### src/rtl/store_size_unit_pkg.sv
// Shared definitions for the store-size path: StoreSize encodings, FSM states
// and the read-latency counter width.
package store_size_unit_pkg;

  localparam logic [1:0] SS_WORD = 2'b00;
  localparam logic [1:0] SS_HALF = 2'b01;
  localparam logic [1:0] SS_BYTE = 2'b10;

  localparam int CNT_W = 3;

  typedef enum logic [2:0] {
    S_IDLE,
    S_READ,
    S_MERGE,
    S_WRITE,
    S_DONE
  } state_t;

  function automatic logic is_sub_word(input logic [1:0] size);
    return (size == SS_HALF) || (size == SS_BYTE);
  endfunction

endpackage

### src/rtl/store_size_unit_byte_lane_merge.sv
// Little-endian byte-lane merge: drops the low byte or halfword of regb into
// the read word at the lane picked by addr_lo; word (and reserved) size passes regb.
module byte_lane_merge
  import store_size_unit_pkg::*;
#(
  parameter int DATA_W = 32
) (
  input  logic [DATA_W-1:0] rd_word,
  input  logic [DATA_W-1:0] regb,
  input  logic [1:0]        size,
  input  logic [1:0]        addr_lo,
  output logic [DATA_W-1:0] merged
);

  always_comb begin
    merged = rd_word;
    case (size)
      SS_BYTE: merged[{addr_lo, 3'b000} +: 8]        = regb[7:0];
      SS_HALF: merged[{addr_lo[1], 4'b0000} +: 16]   = regb[15:0];
      default: merged                                = regb;
    endcase
  end

endmodule

### src/rtl/store_size_unit.sv
// Store-path sequencer: word stores write directly, sub-word stores do a
// read-modify-write. Optional alignment trap enabled by macro ALIGN_CHECK_EN.
//
// state   | meaning
// --------+----------------------------------------------------------
// S_IDLE  | waiting for start; latches request on start
// S_READ  | word address presented, down-counter covers read latency
// S_MERGE | MemData captured into word register at end of cycle
// S_WRITE | MemWr high, merged word driven
// S_DONE  | done pulse (misaligned with it on an alignment fault)
module store_size_unit
  import store_size_unit_pkg::*;
#(
  parameter int MEM_RD_LATENCY = 1,
  parameter int DATA_W         = 32
) (
  input  logic              clk,
  input  logic              reset,
  input  logic              start,
  input  logic [1:0]        StoreSize,
  input  logic [DATA_W-1:0] Address,
  input  logic [DATA_W-1:0] RegB,
  input  logic [DATA_W-1:0] MemData,
  output logic [DATA_W-1:0] MemAddr,
  output logic              MemWr,
  output logic [DATA_W-1:0] MemWriteData,
  output logic              busy,
  output logic              done,
  output logic              misaligned
);

  localparam logic [CNT_W-1:0] RD_LAT = CNT_W'(MEM_RD_LATENCY);

  state_t            state_q, state_d;
  logic [CNT_W-1:0]  cnt_q, cnt_d;
  logic [DATA_W-1:0] addr_q, regb_q, word_q, merged;
  logic [1:0]        size_q;
  logic              fault;
  logic              accept;

  assign accept = (state_q == S_IDLE) && start;

`ifdef ALIGN_CHECK_EN
  logic mis_q;

  // reserved size behaves as a word store, so it shares the word alignment rule
  assign fault = ((StoreSize == SS_HALF) && Address[0]) ||
                 (!is_sub_word(StoreSize) && (Address[1:0] != 2'b00));

  always_ff @(posedge clk or negedge reset) begin
    if (!reset) mis_q <= 1'b0;
    else if (accept) mis_q <= fault;
  end

  assign misaligned = done && mis_q;
`else
  assign fault      = 1'b0;
  assign misaligned = 1'b0;
`endif

  always_ff @(posedge clk or negedge reset) begin
    if (!reset) begin
      state_q <= S_IDLE;
      cnt_q   <= '0;
      addr_q  <= '0;
      regb_q  <= '0;
      size_q  <= SS_WORD;
      word_q  <= '0;
    end else begin
      state_q <= state_d;
      cnt_q   <= cnt_d;
      if (accept) begin
        addr_q <= Address;
        regb_q <= RegB;
        size_q <= StoreSize;
      end
      if (state_q == S_MERGE) word_q <= MemData;
    end
  end

  always_comb begin
    state_d = state_q;
    cnt_d   = cnt_q;
    case (state_q)
      S_IDLE: begin
        if (start) begin
          if (fault) begin
            state_d = S_DONE;
          end else if (is_sub_word(StoreSize)) begin
            state_d = S_READ;
            cnt_d   = RD_LAT;
          end else begin
            state_d = S_WRITE;
          end
        end
      end
      S_READ: begin
        if (cnt_q == CNT_W'(1)) state_d = S_MERGE;
        else cnt_d = cnt_q - CNT_W'(1);
      end
      S_MERGE: state_d = S_WRITE;
      S_WRITE: state_d = S_DONE;
      S_DONE:  state_d = S_IDLE;
      default: state_d = S_IDLE;
    endcase
  end

  byte_lane_merge #(.DATA_W(DATA_W)) u_merge (
    .rd_word (word_q),
    .regb    (regb_q),
    .size    (size_q),
    .addr_lo (addr_q[1:0]),
    .merged  (merged)
  );

  assign busy         = (state_q != S_IDLE);
  assign done         = (state_q == S_DONE);
  assign MemWr        = (state_q == S_WRITE);
  assign MemAddr      = busy ? {addr_q[DATA_W-1:2], 2'b00} : '0;
  assign MemWriteData = MemWr ? merged : '0;

endmodule

### config.mk
export PLATFORM = asap7
export DESIGN_NAME = store_size_unit
export DESIGN_NICKNAME = d
export VERILOG_FILES = /design/src/rtl/store_size_unit_pkg.sv /design/src/rtl/store_size_unit_byte_lane_merge.sv /design/src/rtl/store_size_unit.sv
export SDC_FILE = /design/constraint.sdc
export NUM_CORES = 1
export LEC_CHECK = 0
export BUFFER_PORTS_ARGS = -buffer_cell BUFx2_ASAP7_75t_R
export CELL_PAD_IN_SITES_DETAIL_PLACEMENT = 2
export CELL_PAD_IN_SITES_GLOBAL_PLACEMENT = 2
export CORE_UTILIZATION = 39
export CORNER = BC
export CTS_BUF_LIST = BUFx8_ASAP7_75t_R
export CTS_CLUSTER_DIAMETER = 20
export DETAILED_ROUTE_END_ITERATION = 16
export PLACE_DENSITY = 0.92
export SLEW_MARGIN = 40
export SYNTH_ARGS = -nofsm -noshare
export SYNTH_HDL_FRONTEND = slang
export SYNTH_SLANG_ARGS = --single-unit
export TNS_END_PERCENT = 1
### constraint.sdc
# times in ps, capacitances in fF
create_clock -name clk -period 331 [get_ports clk]
set_clock_uncertainty 15 [all_clocks]
set_input_delay 16.55 -clock clk [delete_from_list [all_inputs] [get_ports clk]]
set_output_delay 16.55 -clock clk [all_outputs]
set_load 2 [all_outputs]
---- Yosys cells after proc, flatten, opt, wreduce, memory -nomap -nowiden ----
Cells that the tools add are included.
storage, ports and cells
  register bits ........................... 104
  output and inout port bits .............. 68
  logic and storage cells ................. 46
operators by class
  shifts and indexed selects .............. 4
  reduce and logical (&&, ||, !) cells .... 7
  $add $sub $neg .......................... 3
  mux-type cells .......................... 13
  equality and inequality tests ........... 13
operator list
  cell                       count
  $bwmux W32                 2
  $mux W32                   2
  $pmux W32 S2               1
  $shift A16 B7 Y32 const A  1
  $shift A8 B7 Y32 const A   1
  $shiftx A16 B7 Y32         1
  $shiftx A8 B7 Y32          1
  $mux W3                    5
  $neg A5 Y7                 2
  $pmux W3 S4                1
  $eq A3 B1 Y1 const B       2
  $eq A3 B2 Y1 const B       2
  $ne A2 B2 Y1 const B       3
  $pmux W3 S2                1
  $eq A2 B1 Y1 const B       2
  $eq A2 B2 Y1 const B       2
  $reduce_and A4 Y1          1
  $eq A3 B3 Y1 const B       1
  $logic_not A3 Y1           1
  $reduce_bool A3 Y1         1
  $sub A3 B1 Y3 const B      1
  $mux W2                    1
  $ne A2 B1 Y1 const B       1
  $reduce_and A2 Y1          1
  3 further kinds            3

---- Logic depth before layout (Yosys ltp) ----
Gate-level depths: netlist of run 1.
  depth after elaboration ................. 5
  depth in mapped cells ................... 8
  depth with buffers taken out ............ 5

---- Modules after synthesis ----
A second synthesis of run 1 with hierarchy kept.
unflattened totals
  cells, all modules ...................... 640
  area total of the unflattened synthesis .. 86.080 µm²
modules (own cells, without submodules)
  module           instances  area an instance (µm²)  sequential area each (µm²)  cells an instance
  store_size_unit  1          71.180                  39.424                      498
  byte_lane_merge  1          14.901                  0.000                       142

---- Least setup slack after synthesis of run 1 ----
OpenSTA, ideal clock, no wires.
  path kind ............................... reg-to-output
  start point ............................. register size_q[0]
  end point ............................... output port MemWriteData[17]
  required time ........................... 299.4 ps
  path buffers ............................ 1
  arrival ................................. 173.8 ps
  cell stages (with the launch flop) ...... 6
  path slack .............................. 125.6 ps
  path through ............................ DFFASRHQNx1 INVx2 NAND2x1 BUFx2 OAI22x1 OA21x2
on the way
  cells in the longest elaborated chain, start to end .. 3
  elaborated cells on any way between the ends .. 4
  classes of those cells .................. eq/ne: 2; mux: 2
ends and longest elaborated chain
  item                                                 RTL line                               text
  start, declared                                      store_size_unit.sv:37                  logic [1:0] size_q;
  start signal, assigned                               store_size_unit.sv:75                  size_q <= StoreSize;
  $eq A2 B1 Y1 / $eq A2 B2 Y1 (equally long branches)  store_size_unit_byte_lane_merge.sv:17  case (size)
  $pmux W32 S2 (*)                                     store_size_unit_byte_lane_merge.sv:17
  $mux W32 (*)                                         store_size_unit.sv:120                 assign MemWriteData = MemWr ? merged : '0;
  end, declared                                        store_size_unit.sv:26                  output logic [DATA_W-1:0] MemWriteData,
Mark *: on every way between the ends. The rest lies on a longest branch, timed or not.

---- Worst setup path in the final report of run 1 ----
  start point ............................. register addr_q[0]
  end point ............................... output port MemWriteData[23]
on the way
  cells in the longest elaborated chain, start to end .. 5
  elaborated cells on any way between the ends .. 6
  classes of those cells .................. add/sub: 1; shift: 2; mux: 3
ends and longest elaborated chain
  item                                                          RTL line                               text
  start, declared                                               store_size_unit.sv:36                  logic [DATA_W-1:0] addr_q, regb_q, word_q, merged;
  start signal, assigned                                        store_size_unit.sv:73                  addr_q <= Address;
  $neg A5 Y7 (*)                                                store_size_unit_byte_lane_merge.sv:18  SS_BYTE: merged[{addr_lo, 3'b000} +: 8] = regb[7:0];
  $shiftx A8 B7 Y32 / $shift A8 B7 Y32 (equally long branches)  store_size_unit_byte_lane_merge.sv:18
  $bwmux W32 (*)                                                store_size_unit_byte_lane_merge.sv:18
  $pmux W32 S2 (*)                                              store_size_unit_byte_lane_merge.sv:17
  $mux W32 (*)                                                  store_size_unit.sv:120
Marked as above.

==> results.yml, run 1 <==
synth:
  netlist.area_leader.share_pct: 45.9
  synth_cells: 593
  yosys_warnings: 1
  ys_top_cells_by_area: "DFFASRHQNx1 46%, NOR2x1 13%, AO21x1 11%"
  synth_area_leader_cell: "DFFASRHQNx1"
  ys_types: 31
  syn_avg_cell_area_sq_um: 0.145
  ys_seq_elements: 104
  seq_area_frac_synth_pct: 45.9
  syn_area_sq_um: 85.9
setup_path:
  cp_top_family: "flip-flops"
  r2r_cells: 6
  slowest_stage: "DFFASRHQNx1"
  cpPeakStageDelay_ps: 83
  cp_num_cells: 5
  r2r-end: "regb_q[20]$_DFFE_PN0P_"
  cp.arrival_ps: 281
  critPathLaunch: "addr_q[0]$_DFFE_PN0P_"
  critical_path_class: "register to output pin"
  worstPathRequired_ps: 299
  cp-start-kind: "register"
  cp-endpoint: "MemWriteData[23]"
  cp-end-kind: "output pin"
  cp_max_fo: 17
  worst-path-buf-inv: 2
  reg2reg_from: "state_q[1]$_DFFE_PN0P_"
  r2r_slack_ps: 52
  crit_chain: "BUFx3 > NAND2x1 > AOI211x1 > OA21x2 > BUFx2"
sta:
  setup_viol: 0
  fin_crit_ps: 313
  rsz0062_at_grt: "no"
  finalHoldViolations: 0
  setup-tns-final_ps: 0
  fmax_ghz: 3.20
  hold_ws_ps: 1.57
  tightestPinTransition_ps: 165
  max_slew_margin_pct: 48.4
  fin_crit_sh_pct: 94.5
  drv_slew: 0
clocking:
  htree_num_levels: 3
  clock_latency_ps: 45
  root_buffer: "BUFx8"
  clk_pin_slew_ps: 19
  cts_setup_buffers: 0
  cts_buffer_depth: 2
  cts_made_buffers: 9
  clock-sinks: 104
  cts_tree: "built"
power_and_ir_drop:
  p_int_mw: 2.04
  p_comb_share_pct: 60.6
  pwr-share-clk_pct: 9.4
  finalPower_mw: 3.74
  ir_worst_vdd_mv: 7.53
  pwr-share-seq_pct: 30.0
  netSwitchingFraction_pct: 45.4
  p_leak_nw: 61.1
  cellPowerDensity_nw_per_um2: 29300
  p_switching_mw: 1.69
detailed_routing:
  drc: 0
  first_pass_iters: 4
  vias: 9050
  vias_per_cell: 7.23
  m4_length_um: 384
  m2_length_um: 1240
  totalWireLength_um: 4070
  drt_iter0_drc: 213
  route.m3.wl_um: 2250
  ant_nets: 0
  wl_per_cell_um: 3.25
cells_and_area:
  antenna_cells: 0
  syn2layout_area_growth_pct: 48.3
  drive_above_1_share_pct: 49.0
  final_nets: 1240
  utilization_pct: 59.0
run_status:
  outcome: "finished, final reports clean"
min_path:
  hold_path.class: "primary input to register"
  holdCritStartpoint: "start"
global_routing:
  globalRouteTotalUtil_pct: 13.9
  grt_max_degree: 57
  grt_overflow: 0
  first_global_vias: 7915
  grt_pass1_wl_um: 4810
die:
  initial_utilization_pct: 39.8
  core.rowCount: 54
  dieArea_sq_um: 284
  io_pins: 169
  dieWidth_um: 16.8
  die_y_um: 16.8
  core_area_sq_um: 216
placement:
  port-buffer-count: 165
  globalplace.congestion: 0.549
  dpl.hpwl_um: 1840
job:
  maxCapViolCount: 0
==> worst register-to-register path, delay by kind of cell, from the launching register on <==
family          cells  stage delay (ps)
simple gates        3               85
compound gates      1               15
flops               1               68
buf+inv             2               84
==> per-stage QoR <==
stage	worst slack (ps)	cells	cell area, sq um
floorplan	126	698	90.5
global placement	92.3	938	103
detailed placement	84.7	938	103
CTS	36.2	1146	120
global route	12.8	1252	127
finish	18.1	1252	127
==> cells by family after synthesis <==
| kind of cell | Yosys count | share of synthesized area, % |
|---|---|---|
| flip-flops | 104 | 45.9 |
| AO/OA/AOI/OAI | 209 | 26.5 |
| buffers and inverters | 76 | 6.40 |
| XOR/XNOR | 2 | 0.373 |
| AND/OR/NAND/NOR | 200 | 20.7 |
| other | 2 | 0.102 |
==> what timing repair did <==
action	in CTS	in global routing
hold endpoints to repair	124	37
hold buffers	192	106
setup endpoints to repair	0	0
gates resized for setup	0	0
==> area by class of cell <==
class | instances | area, sq um
Tie cell | 107 | 4.68
Clock inverter | 6 | 0.816
Timing Repair Buffer | 479 | 35.4
Tap cell | 108 | 3.15
Sequential cell | 104 | 39.4
Inverter | 27 | 1.20
Fill cell | 1595 | 88.4
Clock buffer | 10 | 1.75
Multi-Input combinational cell | 411 | 40.9
==> sequential cells by signal, summed over array words and instances (netlist names) <==
signal,cells
addr_q,32
state_q,3
word_q,32
size_q,2
cnt_q,3
regb_q,32
==> routing by layer <==
layer	global-route usage [%]	part of all wire, %
M4	3.85	9.4
M3	32.0	55
M2	27.1	30
M7	0	0
M6	0	0
M5	4.05	4.7
==> worst min-delay path by stage <==
stage               slack [ps]                     end  depth (start not counted)
floorplan                  -15   addr_q[0]$_DFFE_PN0P_                          0
global placement            14  word_q[22]$_DFFE_PN0P_                          1
detailed placement          14  word_q[21]$_DFFE_PN0P_                          1
CTS                        -30  regb_q[23]$_DFFE_PN0P_                          2
global route               0.5  state_q[0]$_DFFE_PN0P_                          4
finish                       2  state_q[0]$_DFFE_PN0P_                          4
==> power by group through the flow <==
stage,Sequential [mW],Clock (mW),Combinational [mW]
after detailed placement,1.09,0,1.76
after CTS,1.08,0.339,1.99
after global placement,1.09,0,1.72
after global routing,1.12,0.361,2.32
final,1.12,0.352,2.26
after floorplan,1.01,0,1.50
==> cells in the mapped netlist <==
library cell	count
OAI21x1	7
BUFx3	16
AOI21x1	7
BUFx6f	1
AO21x1	107
AND4x1	1
AO22x1	2
OR4x1	8
NAND2x1	17
AND2x2	20
NOR2x1	126
XOR2x2	2
OR3x1	3
AND3x1	21
AO221x1	6
AO32x1	1
AND2x4	1
NAND2x2	1
BUFx12f	2
OAI22x1	16
AO21x2	9
TIELOx1	1
INVx2	1
TIEHIx1	1
DFFASRHQNx1	104
AND5x1	2
BUFx4f	1
AOI211x1	24
OA21x2	30
INVx1	26
BUFx2	29
==> layout by cell type, fill, tap and decap left out, types with 11 or more instances in the layout <==
cell,count
TIEHIx1,104
BUFx2,463
AND2x2,20
INVx1,26
AND3x1,20
AOI211x1,24
NOR2x1,126
OA21x2,30
NAND2x1,17
DFFASRHQNx1,104
OAI22x1,16
AO21x1,107
BUFx3,11
Note: power is estimated with default switching activity, not from simulation.
==> run 2, diff against run 1 <==
--- a/config.mk
+++ b/config.mk
@@ -14,6 +14,7 @@
 export CTS_CLUSTER_DIAMETER = 20
 export DETAILED_ROUTE_END_ITERATION = 16
 export PLACE_DENSITY = 0.92
+export RECOVER_POWER = 100
 export SLEW_MARGIN = 40
 export SYNTH_ARGS = -nofsm -noshare
 export SYNTH_HDL_FRONTEND = slang
==> results.yml, run 2 (synthesized netlist as in run 1, its figures left out) <==
sta:
  tightestPinTransition_ps: 237
  drv_slew: 0
  fin_crit_sh_pct: 97.9
  finalHoldViolations: 0
  fin_ws_ps: 7.10
  setup-tns-final_ps: 0
  hold_ws_ps: 1.81
  rsz0062_at_grt: "no"
  fin_crit_ps: 324
  fmax_ghz: 3.09
  setup_viol: 0
  max_slew_margin_pct: 25.9
detailed_routing:
  vias: 9098
  route.m3.wl_um: 2260
  ant_nets: 0
  first_pass_iters: 4
  totalWireLength_um: 4080
  wl_per_cell_um: 3.26
  drc: 0
  m2_length_um: 1250
  drt_iter0_drc: 248
  m4_length_um: 380
  vias_per_cell: 7.27
global_routing:
  globalRouteTotalUtil_pct: 13.9
  grt_pass1_wl_um: 4810
  first_global_vias: 7915
  grt_overflow: 0
  grt_max_degree: 57
clocking:
  cts-resized-gates: 0
  root_buffer: "BUFx8"
  cts_setup_buffers: 0
  clock-sinks: 104
  clk_pin_slew_ps: 18
  cts_made_buffers: 9
  cts_tree: "built"
  htree_num_levels: 3
  cts_hold_buf: 192
  cts_buffer_depth: 2
  clock_latency_ps: 44
min_path:
  holdCritStartpoint: "start"
  worst_hold_path.num_cells: 4
  min_to: "state_q[0]$_DFFE_PN0P_"
  hold_path.class: "primary input to register"
placement:
  globalplace.congestion: 0.549
  port-buffer-count: 165
  dp_worst_setup_slack_ps: 84.7
  placed_cell_area_sq_um: 103
  dpl.hpwl_um: 1840
die:
  io_pins: 169
  initial_utilization_pct: 39.8
  core_area_sq_um: 216
  core.rowCount: 54
  dieWidth_um: 16.8
  dieArea_sq_um: 284
  die_y_um: 16.8
setup_path:
  critical_path_class: "register to register"
  cp_max_fo: 56
  reg2reg_from: "state_q[1]$_DFFE_PN0P_"
  cp.arrival_ps: 339
  cp-end-kind: "register"
  worstPathRequired_ps: 346
  r2r_slack_ps: 7
  cp-start-kind: "register"
  r2r_cells: 6
  r2r-end: "regb_q[20]$_DFFE_PN0P_"
power_and_ir_drop:
  ir_worst_vdd_mv: 7.42
  cellPowerDensity_nw_per_um2: 29400
  p_leak_nw: 60.7
cells_and_area:
  finalInstanceArea_sq_um: 127
  reg.largest.list: "addr_q: 32 flops, regb_q: 32 flops, word_q: 32 flops"
  drive_above_1_share_pct: 48.8
  final_nets: 1240
  syn2layout_area_growth_pct: 48.0
  antenna_cells: 0
  mostFrequentLayoutCells: "471 x BUFx2, 126 x NOR2x1, 107 x AO21x1"
  nFillCells: 1599
  final_common_cell: "BUFx2"
run_status:
  outcome: "finished, final reports clean"
job:
  maxCapViolCount: 0
==> run 2: report_power, final <==
group,internal (mW),leakage (nW),switching (mW),total (mW)
clock,0.152,2.00,0.199,0.350
combinational,1.10,46.8,1.17,2.27
sequential,0.797,11.9,0.321,1.12
==> run 2: metrics by stage <==
| stage | instances | power (mW) | util (%) |
|---|---|---|---|
| final | 1252 | 3.74 | 58.9 |
| after global routing | 1252 | 3.81 | 58.9 |
| after CTS | 1146 | 3.41 | 55.5 |
| after detailed placement | 938 | 2.85 | 47.8 |
| after global placement | 938 | 2.80 | 47.8 |
| after floorplan | 698 | 2.51 | - |
==> run 2: cell type report <==
class                   count  area [sq um]  area share (%)
clock buffers              10          1.75            1.38
clock inverters             6         0.816           0.642
inverters                  27          1.18           0.929
multi-input cells         411          40.8            32.1
flip-flops and latches    104          39.4            31.0
well taps                 108          3.15            2.48
tie cells                 107          4.68            3.68
repair buffers            479          35.3            27.8
==> run 2: worst max path at each step <==
| stage | from | endpoint | slack (ps) | cells past startpoint |
|---|---|---|---|---|
| after detailed placement | addr_q[0]$_DFFE_PN0P_ | MemWriteData[19] | 85 | 5 |
| after global routing | size_q[0]$_DFFE_PN0P_ | MemWriteData[18] | 12 | 5 |
| final | state_q[1]$_DFFE_PN0P_ | regb_q[20]$_DFFE_PN0P_ | 7 | 6 |
| after global placement | addr_q[0]$_DFFE_PN0P_ | MemWriteData[19] | 92 | 5 |
| after CTS | addr_q[0]$_DFFE_PN0P_ | MemWriteData[19] | 36 | 5 |
| after floorplan | size_q[0]$_DFFE_PN0P_ | MemWriteData[17] | 126 | 5 |
==> run 2: metal layers <==
layer,vias to the layer above,track usage (%)
M7,-,0
M6,0,0
M5,2,4.05
M4,142,3.85
M3,821,32.0
M2,5131,27.1
M1,3002,-
==> run 2: critical path: stages (launching register included) <==
cell and delay, ps:
DFFASRHQNx1 67, AND3x1 25, AND2x2 65, BUFx6f 46, NOR2x1 14, AO21x1 15
BUFx2 14
==> run 3, diff against run 2 <==
--- a/config.mk
+++ b/config.mk
@@ -8,12 +8,12 @@
 export BUFFER_PORTS_ARGS = -buffer_cell BUFx2_ASAP7_75t_R
 export CELL_PAD_IN_SITES_DETAIL_PLACEMENT = 2
 export CELL_PAD_IN_SITES_GLOBAL_PLACEMENT = 2
-export CORE_UTILIZATION = 39
+export CORE_UTILIZATION = 38
 export CORNER = BC
-export CTS_BUF_LIST = BUFx8_ASAP7_75t_R
+export CTS_BUF_LIST = BUFx16f_ASAP7_75t_R
 export CTS_CLUSTER_DIAMETER = 20
 export DETAILED_ROUTE_END_ITERATION = 16
-export PLACE_DENSITY = 0.92
+export PLACE_DENSITY = 0.9
 export RECOVER_POWER = 100
 export SLEW_MARGIN = 40
 export SYNTH_ARGS = -nofsm -noshare
==> results.yml, run 3 (synthesized netlist as in run 1, its figures left out) <==
run_status:
  outcome: "finished, violations left"
  violations: "hold timing, setup timing"
setup_path:
  reg2reg_from: "state_q[1]$_DFFE_PN0P_"
  critical_path_class: "register to register"
  cp-end-kind: "register"
  cp-start-kind: "register"
  cp_num_cells: 6
  cp_top_family: "simple AND/OR/NAND/NOR gates"
  r2r_slack_ps: -0.6
  critPathLaunch: "state_q[1]$_DFFE_PN0P_"
  cp-endpoint: "word_q[2]$_DFFE_PN0P_"
  r2r-end: "word_q[2]$_DFFE_PN0P_"
  r2r_cells: 6
  cp.arrival_ps: 354
  worst-path-buf-inv: 3
  crit_chain: "INVx1 > AND3x1 > BUFx3 > NOR2x1 > AO21x1 > BUFx2"
  cp_max_fo: 46
  worstPathRequired_ps: 353
  cpPeakStageDelay_ps: 75
  slowest_stage: "AND3x1"
sta:
  finalHoldViolations: 10
  setup-tns-final_ps: -0.575
  rsz0062_at_grt: "no"
  max_slew_margin_pct: 48.5
  tightestPinTransition_ps: 165
  fmax_ghz: 3.02
  drv_slew: 0
  hold_ws_ps: -3.63
  fin_crit_sh_pct: 100
  fin_ws_ps: -0.575
  fin_crit_ps: 332
  setup_viol: 1
clocking:
  clock-sinks: 104
  root_buffer: "BUFx16f"
  clk_pin_slew_ps: 15
  cts-resized-gates: 0
  cts_tree: "built"
  htree_num_levels: 3
  clock_latency_ps: 40
  cts_setup_buffers: 0
  cts_made_buffers: 9
  cts_buffer_depth: 2
  cts_hold_buf: 192
die:
  initial_utilization_pct: 38.7
  die_y_um: 17.0
  dieWidth_um: 17.0
  dieArea_sq_um: 290
  io_pins: 169
  core.rowCount: 55
  core_area_sq_um: 222
power_and_ir_drop:
  netSwitchingFraction_pct: 44.6
  p_int_mw: 2.10
  ir_worst_vdd_mv: 8.27
  p_comb_share_pct: 57.7
  pwr-share-clk_pct: 12.9
  pwr-share-seq_pct: 29.4
  cellPowerDensity_nw_per_um2: 29900
  p_switching_mw: 1.70
  p_leak_nw: 61.1
global_routing:
  first_global_vias: 8032
  grt_overflow: 0
  grt_pass1_wl_um: 4900
  grt_max_degree: 47
  globalRouteTotalUtil_pct: 14.1
detailed_routing:
  m4_length_um: 351
  first_pass_iters: 4
  m2_length_um: 1240
  wl_per_cell_um: 3.29
  vias: 8818
  ant_nets: 0
  route.m3.wl_um: 2340
  vias_per_cell: 7.13
  totalWireLength_um: 4060
  drc: 0
  drt_iter0_drc: 190
min_path:
  hold_path.class: "primary input to register"
cells_and_area:
  finalInstanceArea_sq_um: 127
  mostFrequentLayoutCells: "453 x BUFx2, 126 x NOR2x1, 107 x AO21x1"
  drive_above_1_share_pct: 48.0
  reg.largest.list: "addr_q: 32 flops, regb_q: 32 flops, word_q: 32 flops"
  nFillCells: 1653
  antenna_cells: 0
  final_common_cell: "BUFx2"
  final_nets: 1222
  syn2layout_area_growth_pct: 48.2
placement:
  port-buffer-count: 165
  globalplace.congestion: 0.555
  placed_cell_area_sq_um: 103
  dpl.hpwl_um: 1800
job:
  maxCapViolCount: 0
## run 3: changes by cell type in the layout (fill, tap and decap cells not counted), sizes merged
cell,before,now
BUF,489,470
CKINVDC,1,3
INV,32,31
## run 3: metal layers
metal	global-route usage (%)	part of all wire, %
M7	0	0
M6	0	0
M5	3.46	3.3
M4	4.23	8.6
M3	32.7	58
M2	27.7	31
## run 3: cell type report
class / count / area (sq um) / share of cell area (%)
Clock inverter: 7 / 1.28 / 1.01
Clock buffer: 9 / 2.89 / 2.27
Tap cell: 110 / 3.21 / 2.52
Tie cell: 107 / 4.68 / 3.68
Inverter: 27 / 1.20 / 0.939
Timing Repair Buffer: 461 / 33.8 / 26.5
Multi-Input combinational cell: 411 / 40.8 / 32.1
Sequential cell: 104 / 39.4 / 31.0
## run 3: metrics by stage
stage	instances	util (%)	total power [mW]	setup slack [ps]
after floorplan	698	-	2.51	126
after global placement	939	46.4	2.80	87.6
after detailed placement	939	46.4	2.84	79.3
after CTS	1147	54.6	3.55	34.3
after global routing	1236	57.3	3.87	7.69
final	1236	57.3	3.80	-0.575
## run 3: power groups by stage
stage               Sequential [mW]  Combinational [mW]  Clock (mW)
floorplan                      1.01                1.50           0
global placement               1.08                1.72           0
detailed placement             1.08                1.75           0
CTS                            1.08                1.99       0.477
global route                   1.12                2.25       0.501
finish                         1.12                2.19       0.491
## run 3: worst register-to-register path, delay by kind of cell, from the launching register on
kind | cells | stage delay [ps]
AND/OR/NAND/NOR | 2 | 137
buffers and inverters | 3 | 92
flip-flops | 1 | 64
AO/OA/AOI/OAI | 1 | 22
## run 3: how the worst min path moves through the flow
stage | end | depth (start not counted) | startpoint
6_report | word_q[26]$_DFFE_PN0P_ | 4 | MemData[26]
5_1_grt | addr_q[1]$_DFFE_PN0P_ | 4 | Address[1]
4_1_cts | addr_q[6]$_DFFE_PN0P_ | 2 | Address[6]
3_5_place_dp | regb_q[29]$_DFFE_PN0P_ | 2 | RegB[29]
3_3_place_gp | addr_q[19]$_DFFE_PN0P_ | 2 | Address[19]
2_1_floorplan | addr_q[0]$_DFFE_PN0P_ | 0 | reset
